## src/rtl/mbist_data_cmp_if.sv

```systemverilog
// Bus between the MBIST controller / SRAM side and the read-data comparator.
// master: drives bist_en, rd_en, rd_addr, exp_data, rd_data; slave: drives results.
interface mbist_data_cmp_if #(
    parameter int ADDR_WD = 9,
    parameter int DATA_WD = 32
);
    logic               bist_en;
    logic               rd_en;
    logic [ADDR_WD-1:0] rd_addr;
    logic [DATA_WD-1:0] exp_data;
    logic [DATA_WD-1:0] rd_data;
    logic               Error;
    logic [ADDR_WD-1:0] ErrorAddr;
    logic [3:0]         err_cnt;
    logic [DATA_WD-1:0] err_syn;
    logic               bist_fail;
    logic               busy;

    modport master (
        output bist_en, rd_en, rd_addr, exp_data, rd_data,
        input  Error, ErrorAddr, err_cnt, err_syn, bist_fail, busy
    );

    modport slave (
        input  bist_en, rd_en, rd_addr, exp_data, rd_data,
        output Error, ErrorAddr, err_cnt, err_syn, bist_fail, busy
    );
endinterface

```

## src/rtl/mbist_data_cmp.sv

```systemverilog
// MBIST read-data comparator: aligns expected data with SRAM read latency,
// captures each unique failing address once for repair, flags overflow.
// Ports: clk, rst_n (async active-low), bus (slave of mbist_data_cmp_if):
//   in  bist_en, rd_en, rd_addr, exp_data, rd_data
//   out Error, ErrorAddr, err_cnt, err_syn, bist_fail, busy
module mbist_data_cmp #(
    parameter int BIST_ADDR_WD   = 9,
    parameter int BIST_DATA_WD   = 32,
    parameter int BIST_RD_LAT    = 1,
    parameter int BIST_ERR_LIMIT = 4
) (
    input  logic            clk,
    input  logic            rst_n,
    mbist_data_cmp_if.slave bus
);
    localparam int AW  = BIST_ADDR_WD;
    localparam int DW  = BIST_DATA_WD;
    localparam int LAT = BIST_RD_LAT;
    localparam int LIM = BIST_ERR_LIMIT;
    localparam logic [3:0] LIM_CNT = 4'(LIM);

    typedef struct packed {
        logic          vld;
        logic [AW-1:0] addr;
        logic [DW-1:0] exp;
    } stage_t;

    stage_t        pipe_q [LAT];
    stage_t        pipe_d [LAT];
    logic [AW-1:0] list_q [LIM];
    logic [AW-1:0] list_d [LIM];
    logic [3:0]    cnt_q;
    logic [3:0]    cnt_d;
    logic          error_q;
    logic          error_d;
    logic [AW-1:0] err_addr_q;
    logic [AW-1:0] err_addr_d;
    logic [DW-1:0] syn_q;
    logic [DW-1:0] syn_d;
    logic          fail_q;
    logic          fail_d;

    stage_t        last;
    logic          mismatch;
    logic          dup;
    logic          new_err;
    logic          busy;

    // Only the first cnt_q list entries are live; stale slots never match.
    always_comb begin
        last     = pipe_q[LAT-1];
        mismatch = last.vld && (bus.rd_data != last.exp);
        dup      = 1'b0;
        for (int i = 0; i < LIM; i++) begin
            if ((4'(i) < cnt_q) && (list_q[i] == last.addr)) begin
                dup = 1'b1;
            end
        end
        new_err = mismatch && !dup;
    end

    always_comb begin
        for (int i = 0; i < LAT; i++) begin
            pipe_d[i] = '0;
        end
        pipe_d[0].vld  = bus.rd_en & bus.bist_en;
        pipe_d[0].addr = bus.rd_addr;
        pipe_d[0].exp  = bus.exp_data;
        for (int i = 1; i < LAT; i++) begin
            pipe_d[i] = pipe_q[i-1];
        end

        list_d     = list_q;
        cnt_d      = cnt_q;
        error_d    = 1'b0;
        err_addr_d = err_addr_q;
        syn_d      = syn_q;
        fail_d     = fail_q;

        if (mismatch) begin
            syn_d = last.exp ^ bus.rd_data;
        end

        // The list write lands on the same edge as Error, so a repeat of
        // this address in the very next compare is already a duplicate.
        if (new_err) begin
            if (cnt_q < LIM_CNT) begin
                error_d    = 1'b1;
                err_addr_d = last.addr;
                for (int i = 0; i < LIM; i++) begin
                    if (4'(i) == cnt_q) begin
                        list_d[i] = last.addr;
                    end
                end
                cnt_d = cnt_q + 4'd1;
            end else begin
                fail_d = 1'b1;
            end
        end

        if (!bus.bist_en) begin
            for (int i = 0; i < LAT; i++) begin
                pipe_d[i] = '0;
            end
            for (int i = 0; i < LIM; i++) begin
                list_d[i] = '0;
            end
            cnt_d      = '0;
            error_d    = 1'b0;
            err_addr_d = '0;
            syn_d      = '0;
            fail_d     = 1'b0;
        end
    end

    always_ff @(posedge clk or negedge rst_n) begin
        if (!rst_n) begin
            for (int i = 0; i < LAT; i++) begin
                pipe_q[i] <= '0;
            end
            for (int i = 0; i < LIM; i++) begin
                list_q[i] <= '0;
            end
            cnt_q      <= '0;
            error_q    <= 1'b0;
            err_addr_q <= '0;
            syn_q      <= '0;
            fail_q     <= 1'b0;
        end else begin
            pipe_q     <= pipe_d;
            list_q     <= list_d;
            cnt_q      <= cnt_d;
            error_q    <= error_d;
            err_addr_q <= err_addr_d;
            syn_q      <= syn_d;
            fail_q     <= fail_d;
        end
    end

    always_comb begin
        busy = 1'b0;
        for (int i = 0; i < LAT; i++) begin
            busy = busy | pipe_q[i].vld;
        end
    end

    assign bus.Error     = error_q;
    assign bus.ErrorAddr = err_addr_q;
    assign bus.err_cnt   = cnt_q;
    assign bus.err_syn   = syn_q;
    assign bus.bist_fail = fail_q;
    assign bus.busy      = busy;
endmodule

```

## src/flat_wrapper.sv

```systemverilog
// flat-port wrapper written by rule: the top's interface ports become plain ports
module mbist_data_cmp_flat 
#(
    parameter int BIST_ADDR_WD   = 9,
    parameter int BIST_DATA_WD   = 32,
    parameter int BIST_RD_LAT    = 1,
    parameter int BIST_ERR_LIMIT = 4
)
  (clk, rst_n, bus_bist_en, bus_rd_en, bus_rd_addr, bus_exp_data, bus_rd_data, bus_Error, bus_ErrorAddr, bus_err_cnt, bus_err_syn, bus_bist_fail, bus_busy);
  mbist_data_cmp_if #(.ADDR_WD((9)), .DATA_WD((32))) bus_i ();
  input  logic clk;
  input  logic rst_n;
  input wire logic [$bits(bus_i.bist_en)-1:0] bus_bist_en;
  input wire logic [$bits(bus_i.rd_en)-1:0] bus_rd_en;
  input wire logic [$bits(bus_i.rd_addr)-1:0] bus_rd_addr;
  input wire logic [$bits(bus_i.exp_data)-1:0] bus_exp_data;
  input wire logic [$bits(bus_i.rd_data)-1:0] bus_rd_data;
  output wire logic [$bits(bus_i.Error)-1:0] bus_Error;
  output wire logic [$bits(bus_i.ErrorAddr)-1:0] bus_ErrorAddr;
  output wire logic [$bits(bus_i.err_cnt)-1:0] bus_err_cnt;
  output wire logic [$bits(bus_i.err_syn)-1:0] bus_err_syn;
  output wire logic [$bits(bus_i.bist_fail)-1:0] bus_bist_fail;
  output wire logic [$bits(bus_i.busy)-1:0] bus_busy;
  assign bus_i.bist_en = bus_bist_en;
  assign bus_i.rd_en = bus_rd_en;
  assign bus_i.rd_addr = bus_rd_addr;
  assign bus_i.exp_data = bus_exp_data;
  assign bus_i.rd_data = bus_rd_data;
  assign bus_Error = bus_i.Error;
  assign bus_ErrorAddr = bus_i.ErrorAddr;
  assign bus_err_cnt = bus_i.err_cnt;
  assign bus_err_syn = bus_i.err_syn;
  assign bus_bist_fail = bus_i.bist_fail;
  assign bus_busy = bus_i.busy;
  mbist_data_cmp #(.BIST_ADDR_WD(BIST_ADDR_WD), .BIST_DATA_WD(BIST_DATA_WD), .BIST_RD_LAT(BIST_RD_LAT), .BIST_ERR_LIMIT(BIST_ERR_LIMIT)) u_core (.clk(clk), .rst_n(rst_n), .bus(bus_i));
endmodule
```

## config.mk

```make
export PLATFORM = asap7
export DESIGN_NAME = mbist_data_cmp_flat
export DESIGN_NICKNAME = d
export VERILOG_FILES = /design/src/rtl/mbist_data_cmp_if.sv /design/src/rtl/mbist_data_cmp.sv /design/src/flat_wrapper.sv
export SDC_FILE = /design/constraint.sdc
export NUM_CORES = 1
export LEC_CHECK = 0
export CAP_MARGIN = 25
export CORE_ASPECT_RATIO = 2
export CORE_MARGIN = 1.5
export CORE_UTILIZATION = 45
export CORNER = TC
export CTS_CLUSTER_DIAMETER = 5
export DETAILED_ROUTE_END_ITERATION = 8
export DONT_BUFFER_PORTS = 1
export HOLD_SLACK_MARGIN = 2.0
export PLACE_DENSITY_LB_ADDON = 0.08
export SETUP_SLACK_MARGIN = 30.0
export SYNTH_ARGS = -nofsm -noshare
export SYNTH_HDL_FRONTEND = slang
export SYNTH_SLANG_ARGS = --single-unit
```

## constraint.sdc

```tcl
# times in ps, capacitances in fF
create_clock -name clk -period 870 [get_ports clk]
set_clock_uncertainty 15 [all_clocks]
set_input_delay 87 -clock clk [delete_from_list [all_inputs] [get_ports clk]]
set_output_delay 87 -clock clk [all_outputs]
set_load 5 [all_outputs]
```

==> results of run 1 <==
[critical path: cells and delay by family, from the launching register on]
kind            cells  cell delay, ps
simple gates        5             284
flops               1             110
compound gates      2              81
[layer usage]
layer / GRT usage / up-vias / share of wire
M7: 0 / - / 0
M6: 0 / 0 / 0
M5: 0.0348 / 0 / 0.056
M4: 0.0309 / 81 / 0.080
M3: 0.185 / 313 / 0.54
M2: 0.160 / 3315 / 0.33
M1: - / 2158 / -
[cells by family (layout without fill, tap and decap cells)]
logic type             count (synthesis)  in the layout
other                                  1            125
buffers and inverters                119            192
AND/OR/NAND/NOR                      163            163
XOR/XNOR                              69             69
flip-flops                           125            125
AO/OA/AOI/OAI                        110            110
[final timing paths]
kind | depth (start not counted) | to | start | slack (ps)
worst max register to register | 7 | u_core.list_q[14]$_DFFE_PN0P_ | u_core.bus.err_cnt[0]$_DFFE_PN0P_ | 330
worst min register to register | 1 | u_core.bus.err_syn[2]$_DFFE_PN0P_ | u_core.bus.err_syn[2]$_DFFE_PN0P_ | 48
worst max-delay path | 7 | u_core.list_q[14]$_DFFE_PN0P_ | u_core.bus.err_cnt[0]$_DFFE_PN0P_ | 330
max in group asynchronous | 2 | u_core.last[6]$_DFF_PN0_ | rst_n | 743
min in group asynchronous | 2 | u_core.bus.err_syn[25]$_DFFE_PN0P_ | rst_n | 13
worst min-delay path | 1 | u_core.last[15]$_DFF_PN0_ | bus_bist_en | 6
[state kept, by name, indices dropped and copies added, names as in the netlist]
| register | flops |
|---|---|
| u_core.bus.bist_fail | 1 |
| u_core.last | 41 |
| u_core.bus.ErrorAddr | 9 |
| u_core.bus.busy | 1 |
| u_core.bus.Error | 1 |
| u_core.bus.err_syn | 32 |
| u_core.bus.err_cnt | 4 |
| u_core.list_q | 36 |
[layout make-up]
type                            instances  share of cell area
Clock buffer                           30              0.0513
Clock inverter                          1            0.000654
Inverter                               76              0.0300
Multi-Input combinational cell        342               0.348
Sequential cell                       125               0.425
Tap cell                              148              0.0387
Tie cell                              125              0.0491
Timing Repair Buffer                   85              0.0569
[Yosys cell counts, types with 2 or more instances]
master,instances
AND2x4,2
AND4x1,18
OR4x1,12
NAND3x1,2
NAND2x1,18
BUFx2,38
AND2x2,46
XOR2x2,65
AOI211x1,21
AND3x1,32
BUFx6f,2
NOR2x1,28
XNOR2x2,3
INVx1,76
DFFASRHQNx1,125
BUFx3,3
AO21x1,57
OA211x2,30
[power by group through the flow]
stage | Clock [W] | Combinational, W | Sequential, W
5_1_grt | 0.000206 | 0.0000638 | 0.000124
4_1_cts | 0.000201 | 0.0000602 | 0.000123
3_5_place_dp | 0 | 0.0000508 | 0.000126
2_1_floorplan | 0 | 0.0000515 | 0.000123
3_3_place_gp | 0 | 0.0000505 | 0.000125
6_report | 0.000199 | 0.0000607 | 0.000123
[per-stage QoR]
stage	instance area, µm²	utilization	total power (W)
5_1_grt	111	0.552	0.000394
6_report	111	0.552	0.000383
2_1_floorplan	98.3	-	0.000174
3_5_place_dp	99.5	0.493	0.000176
3_3_place_gp	99.5	0.493	0.000176
4_1_cts	111	0.549	0.000384
==> impl_metrics.env, run 1 <==
export IMPL_outcome="complete, no violations"
export IMPL_num_vias=5867
export IMPL_grt_max_degree=126
export IMPL_hpwl_um=1500
export IMPL_ant_nets=0
export IMPL_crit_path_frequent_cell="OR4x1"
export IMPL_p_int_w=0.000277
export IMPL_synth_compound_area_share=0.134
export IMPL_ys_flop_type="DFFASRHQNx1"
export IMPL_synth_cell_area_um2=92.8
export IMPL_seq_area_frac_synth=0.510
export IMPL_final_cells=932
export IMPL_place_gp_congestion=0.513
export IMPL_portBuffers=0
export IMPL_cp_max_fo=51
export IMPL_pre_cts_slack_ps=333
export IMPL_dp_cells=819
export IMPL_diodes=0
export IMPL_wl_m2_um=698
export IMPL_yosys_area_top_type_share=0.510
export IMPL_worstPathArrival_ps=587
export IMPL_holdWs_ps=5.77
export IMPL_insertion_delay_ps=84
export IMPL_die_h_um=23.3
export IMPL_grt_pass1_vias=5681
export IMPL_m3_length_um=1140
export IMPL_crit_path_cell_trace="OA211x2 > OR4x1 > OR4x1 > AND4x1 > AND5x2 > NAND3x1 > AO21x1"
export IMPL_clock_sinks=125
export IMPL_drive_gt1_frac=0.342
export IMPL_cts_buffer_depth=2
export IMPL_path_clk_slew_ps=14
export IMPL_comb_power_share=0.159
export IMPL_wl_per_cell_um=2.28
export IMPL_required_ps=917
export IMPL_cp_end_kind="flip-flop"
export IMPL_crit_slowest_cell="DFFASRHQNx1"
export IMPL_vias_per_cell=6.30
export IMPL_rsz0062_at_grt="no"
export IMPL_critical_path_startpoint_type="flip-flop"
export IMPL_yosys_area_share_simple=0.164
export IMPL_fp_dieW_um=13.2
export IMPL_row_count=74
export IMPL_avgSynthCellArea_um2=0.158
export IMPL_final_cell_mix="DFFASRHQNx1, TIEHIx1, BUFx2"
export IMPL_synth_xor_area_frac=0.119
export IMPL_async_reset_ff_frac=1.00
export IMPL_slew_viol_final=0
export IMPL_swShare=0.277
export IMPL_max_freq_mhz=1850
export IMPL_period_needed_ps=540
export IMPL_synthCells=587
export IMPL_fillers=1050
export IMPL_io_pins=125
export IMPL_synth_seq_cells=125
export IMPL_clockRootBuffer="BUFx4"
export IMPL_multi_input_area_um2=38.8
export IMPL_worst_slack_ps=330
export IMPL_tns_ps=0
export IMPL_cts_buffers=17
export IMPL_finalSetupViolCount=0
export IMPL_synth_comb_area_leader="simple AND/OR/NAND/NOR gates"
export IMPL_seqPwrFrac=0.322
export IMPL_track_usage=0.0844
export IMPL_initial_core_util=0.460
export IMPL_core_um2=202
export IMPL_clock_power_share=0.519
export IMPL_synthDistinctLibCells=27
export IMPL_worstMarginPinSlew_ps=263
export IMPL_synth_fa_ha_area_frac=0
export IMPL_ys_warn_count=1
export IMPL_cts_tree="done"
export IMPL_maxCapViolCount=0
export IMPL_synth_area_leaders="DFFASRHQNx1, XOR2x2, AO21x1"
export IMPL_nets=849
export IMPL_path_class="reg2reg"
export IMPL_dieArea_um2=307
export IMPL_yosysTopAreaCell="DFFASRHQNx1"
export IMPL_drt_iter0_markers=114
export IMPL_fin_crit_sh=0.621
export IMPL_power_density_nw_per_um2=3440
export IMPL_hold_viol=0
export IMPL_switchingPower_w=0.000106
export IMPL_slew_headroom=0.178
export IMPL_leakagePower_nw=71.4
export IMPL_routed_wl_um=2130
export IMPL_drc=0
export IMPL_register_area_um2=47.4
export IMPL_wl_m4_um=169
export IMPL_slowest_delay_ps=110
export IMPL_syn_to_final_growth_pct=20.0
export IMPL_h_tree_depth=4
export IMPL_grt_overflow_total=0
export IMPL_vdd_drop_max_mv=1.77
export IMPL_ctsHoldBuffers=73
export IMPL_cts_setup_buffers=0
export IMPL_first_pass_iters=3
export IMPL_hold_class="in2reg"
export IMPL_grt_pass1_wl_um=3210
Power figures use the tool's default switching activity.
==> run 2, diff against run 1 <==
ABC_AREA = 1   (was not set)
clock period = 520 ps   (was 870 ps; I/O delays follow)
==> run 2 against run 1 <==
Compared with the run above:
- register-to-register slack got worse by 230 ps
- sequential power up 63%
- the run now ends with slew limit unresolved
- cell count increased by 28%
==> impl_metrics.env, run 2 <==
export IMPL_synth_area_leaders="DFFASRHQNx1, XOR2x2, NAND3x1"
export IMPL_synth_cell_area_um2=112
export IMPL_slowest_delay_ps=98
export IMPL_yosys_area_share_simple=0.271
export IMPL_critical_path_startpoint_type="flip-flop"
export IMPL_synthDistinctLibCells=25
export IMPL_drc=0
export IMPL_path_delay_family="flip-flops"
export IMPL_switchingPower_w=0.000230
export IMPL_vdd_drop_max_mv=2.94
export IMPL_maxCapViolCount=0
export IMPL_row_count=82
export IMPL_hold_viol=0
export IMPL_nets=1095
export IMPL_ys_warn_count=1
export IMPL_swShare=0.307
export IMPL_synth_comb_area_leader="simple AND/OR/NAND/NOR gates"
export IMPL_insertion_delay_ps=80
export IMPL_yosysMostFrequentCell="DFFASRHQNx1"
export IMPL_cts_buffers=17
export IMPL_rsz0062_at_grt="no"
export IMPL_h_tree_depth=4
export IMPL_yosys_area_top_type_share=0.424
export IMPL_grt_overflow_total=0
export IMPL_max_freq_mhz=2390
export IMPL_io_pins=125
export IMPL_synth_fa_ha_area_frac=0
export IMPL_required_ps=559
export IMPL_finalSetupViolCount=0
export IMPL_wl_m4_um=192
export IMPL_final_cell_mix="BUFx2, DFFASRHQNx1, TIEHIx1"
export IMPL_grt_max_degree=112
export IMPL_slew_viol_final=32
export IMPL_hpwl_um=1820
export IMPL_syn_to_final_growth_pct=23.4
export IMPL_cts_buffer_depth=2
export IMPL_comb_power_share=0.187
export IMPL_yosys_top_cells_count="DFFASRHQNx1, INVx1, NAND2x1, NOR2x1, XOR2x2"
export IMPL_diodes=0
export IMPL_grt_pass1_vias=6953
export IMPL_tns_ps=0
export IMPL_largest_reg_flops=41
export IMPL_vias_per_cell=5.76
export IMPL_p_int_w=0.000518
export IMPL_seq_area_frac_synth=0.424
export IMPL_crit_start="u_core.last[33]$_DFF_PN0_"
export IMPL_outcome="complete, but fails checks"
export IMPL_m3_length_um=1440
export IMPL_highest_layer="M5"
export IMPL_crit_slowest_cell="DFFASRHQNx1"
export IMPL_avgSynthCellArea_um2=0.151
export IMPL_initial_core_util=0.454
export IMPL_seqPwrFrac=0.268
export IMPL_grt_pass1_wl_um=3780
export IMPL_place_gp_congestion=0.545
export IMPL_cp_end_kind="flip-flop"
export IMPL_leakagePower_nw=89.7
export IMPL_synthCells=742
export IMPL_hold_class="in2reg"
export IMPL_failed_checks="slew limit"
export IMPL_wl_per_cell_um=2.05
export IMPL_worstPathArrival_ps=457
export IMPL_first_pass_iters=3
export IMPL_hold_start="bus_rd_data[11]"
export IMPL_clockRootBuffer="BUFx8"
export IMPL_critical_path_buf_inv_count=2
export IMPL_layout_commonest_cell="BUFx2"
export IMPL_cts_tree="done"
export IMPL_die_h_um=25.3
export IMPL_synth_xor_area_frac=0.135
export IMPL_track_usage=0.0863
export IMPL_synth_compound_area_share=0.0881
export IMPL_clock_sinks=125
export IMPL_cp_max_fo=35
export IMPL_ant_nets=0
export IMPL_yosysTopAreaCell="DFFASRHQNx1"
export IMPL_power_density_nw_per_um2=5430
export IMPL_synth_seq_cells=125
export IMPL_async_reset_ff_frac=1.00
export IMPL_wl_m2_um=726
export IMPL_crit_path_cell_trace="XOR2x2 > NOR2x1 > INVx1 > NOR2x1 > NAND2x1 > NAND2x1 > NOR2x1 > AOI21x1 > BUFx3 > OAI21x1 > NAND2x1"
export IMPL_dieArea_um2=358
export IMPL_reg2reg_from="u_core.last[33]$_DFF_PN0_"
export IMPL_worstMarginPinSlew_ps=346
export IMPL_path_clk_slew_ps=12
export IMPL_drt_iter0_markers=90
export IMPL_drive_gt1_frac=0.337
export IMPL_fin_crit_sh=0.803
export IMPL_num_vias=6880
export IMPL_regToRegSetupSlack_ps=102
export IMPL_core_um2=246
export IMPL_fp_dieW_um=14.1
export IMPL_ys_flop_type="DFFASRHQNx1"
export IMPL_clock_power_share=0.545
export IMPL_final_core_util=0.560
export IMPL_path_class="reg2reg"
export IMPL_routed_wl_um=2450
export IMPL_slew_headroom=-0.0823
export IMPL_period_needed_ps=418
export IMPL_portBuffers=0
## run 2: changes by cell type after synthesis, moves of 36 or more
cell	before	now
NAND3x1	2	57
AO21x1	57	12
INVx1	76	112
NAND2x1	18	91
NOR2x1	28	68
OAI21x1	0	49
## run 2: power groups by stage
| stage | registers, W | logic, W | clock network, W |
|---|---|---|---|
| final | 0.000201 | 0.000140 | 0.000408 |
| after global routing | 0.000202 | 0.000147 | 0.000421 |
| after CTS | 0.000201 | 0.000140 | 0.000411 |
| after detailed placement | 0.000204 | 0.000112 | 0 |
| after global placement | 0.000204 | 0.000111 | 0 |
| after floorplan | 0.000199 | 0.000111 | 0 |
## run 2: timing repair
item	CTS	global route
hold endpoints to repair	200	1
hold buffers	162	1
setup buffers	0	0
## run 2: logic make-up after synthesis
family / after synthesis
other: 1
xor gates and xnor gates: 94
buffers and inverters: 153
and+or+nand+nor: 284
AOI/OAI and AO/OA: 85
DFF: 125
## run 2: path summary, 6_finish.rpt
path                                                  endpoint  cells after the start
setup / recovery                  u_core.list_q[1]$_DFFE_PN0P_                     11
hold / removal              u_core.bus.err_syn[11]$_DFFE_PN0P_                      4
setup reg to reg                  u_core.list_q[1]$_DFFE_PN0P_                     11
hold reg to reg                  u_core.list_q[32]$_DFFE_PN0P_                      3
max in group asynchronous        u_core.list_q[22]$_DFFE_PN0P_                      4
min in group asynchronous  u_core.bus.ErrorAddr[4]$_DFFE_PN0P_                      4
## run 2: metal layers
metal,track usage,vias to the layer above
M7,0,-
M6,0,0
M5,0.0253,0
M4,0.0381,69
M3,0.210,275
M2,0.140,3851
M1,-,2685
## run 2: final cells by class
type | instances | area [µm²]
clock buffers | 24 | 6.58
clock inverters | 7 | 0.583
fillers | 1230 | 108
inverters | 114 | 5.03
multi-input cells | 463 | 55.3
flip-flops and latches | 125 | 47.4
well taps | 164 | 4.78
tie cells | 125 | 5.47
repair buffers | 172 | 12.8
## run 2: stage by stage
stage	area (µm²)	worst slack, ps	std cells	hold slack [ps]	total power, W
6_report	138	102	1194	5.98	0.000748
5_1_grt	138	88.8	1194	3.22	0.000770
4_1_cts	138	106	1193	5.07	0.000753
3_5_place_dp	119	107	1000	20.3	0.000316
3_3_place_gp	119	111	1000	20.4	0.000315
2_1_floorplan	117	180	866	15.8	0.000310
## run 2: worst reg2reg max path, stage by stage, from the launching register on
cell	delay, ps
DFFASRHQNx1	98
XOR2x2	45
NOR2x1	17
INVx1	12
NOR2x1	16
NAND2x1	12
NAND2x1	15
NOR2x1	17
AOI21x1	17
BUFx3	71
OAI21x1	42
NAND2x1	15
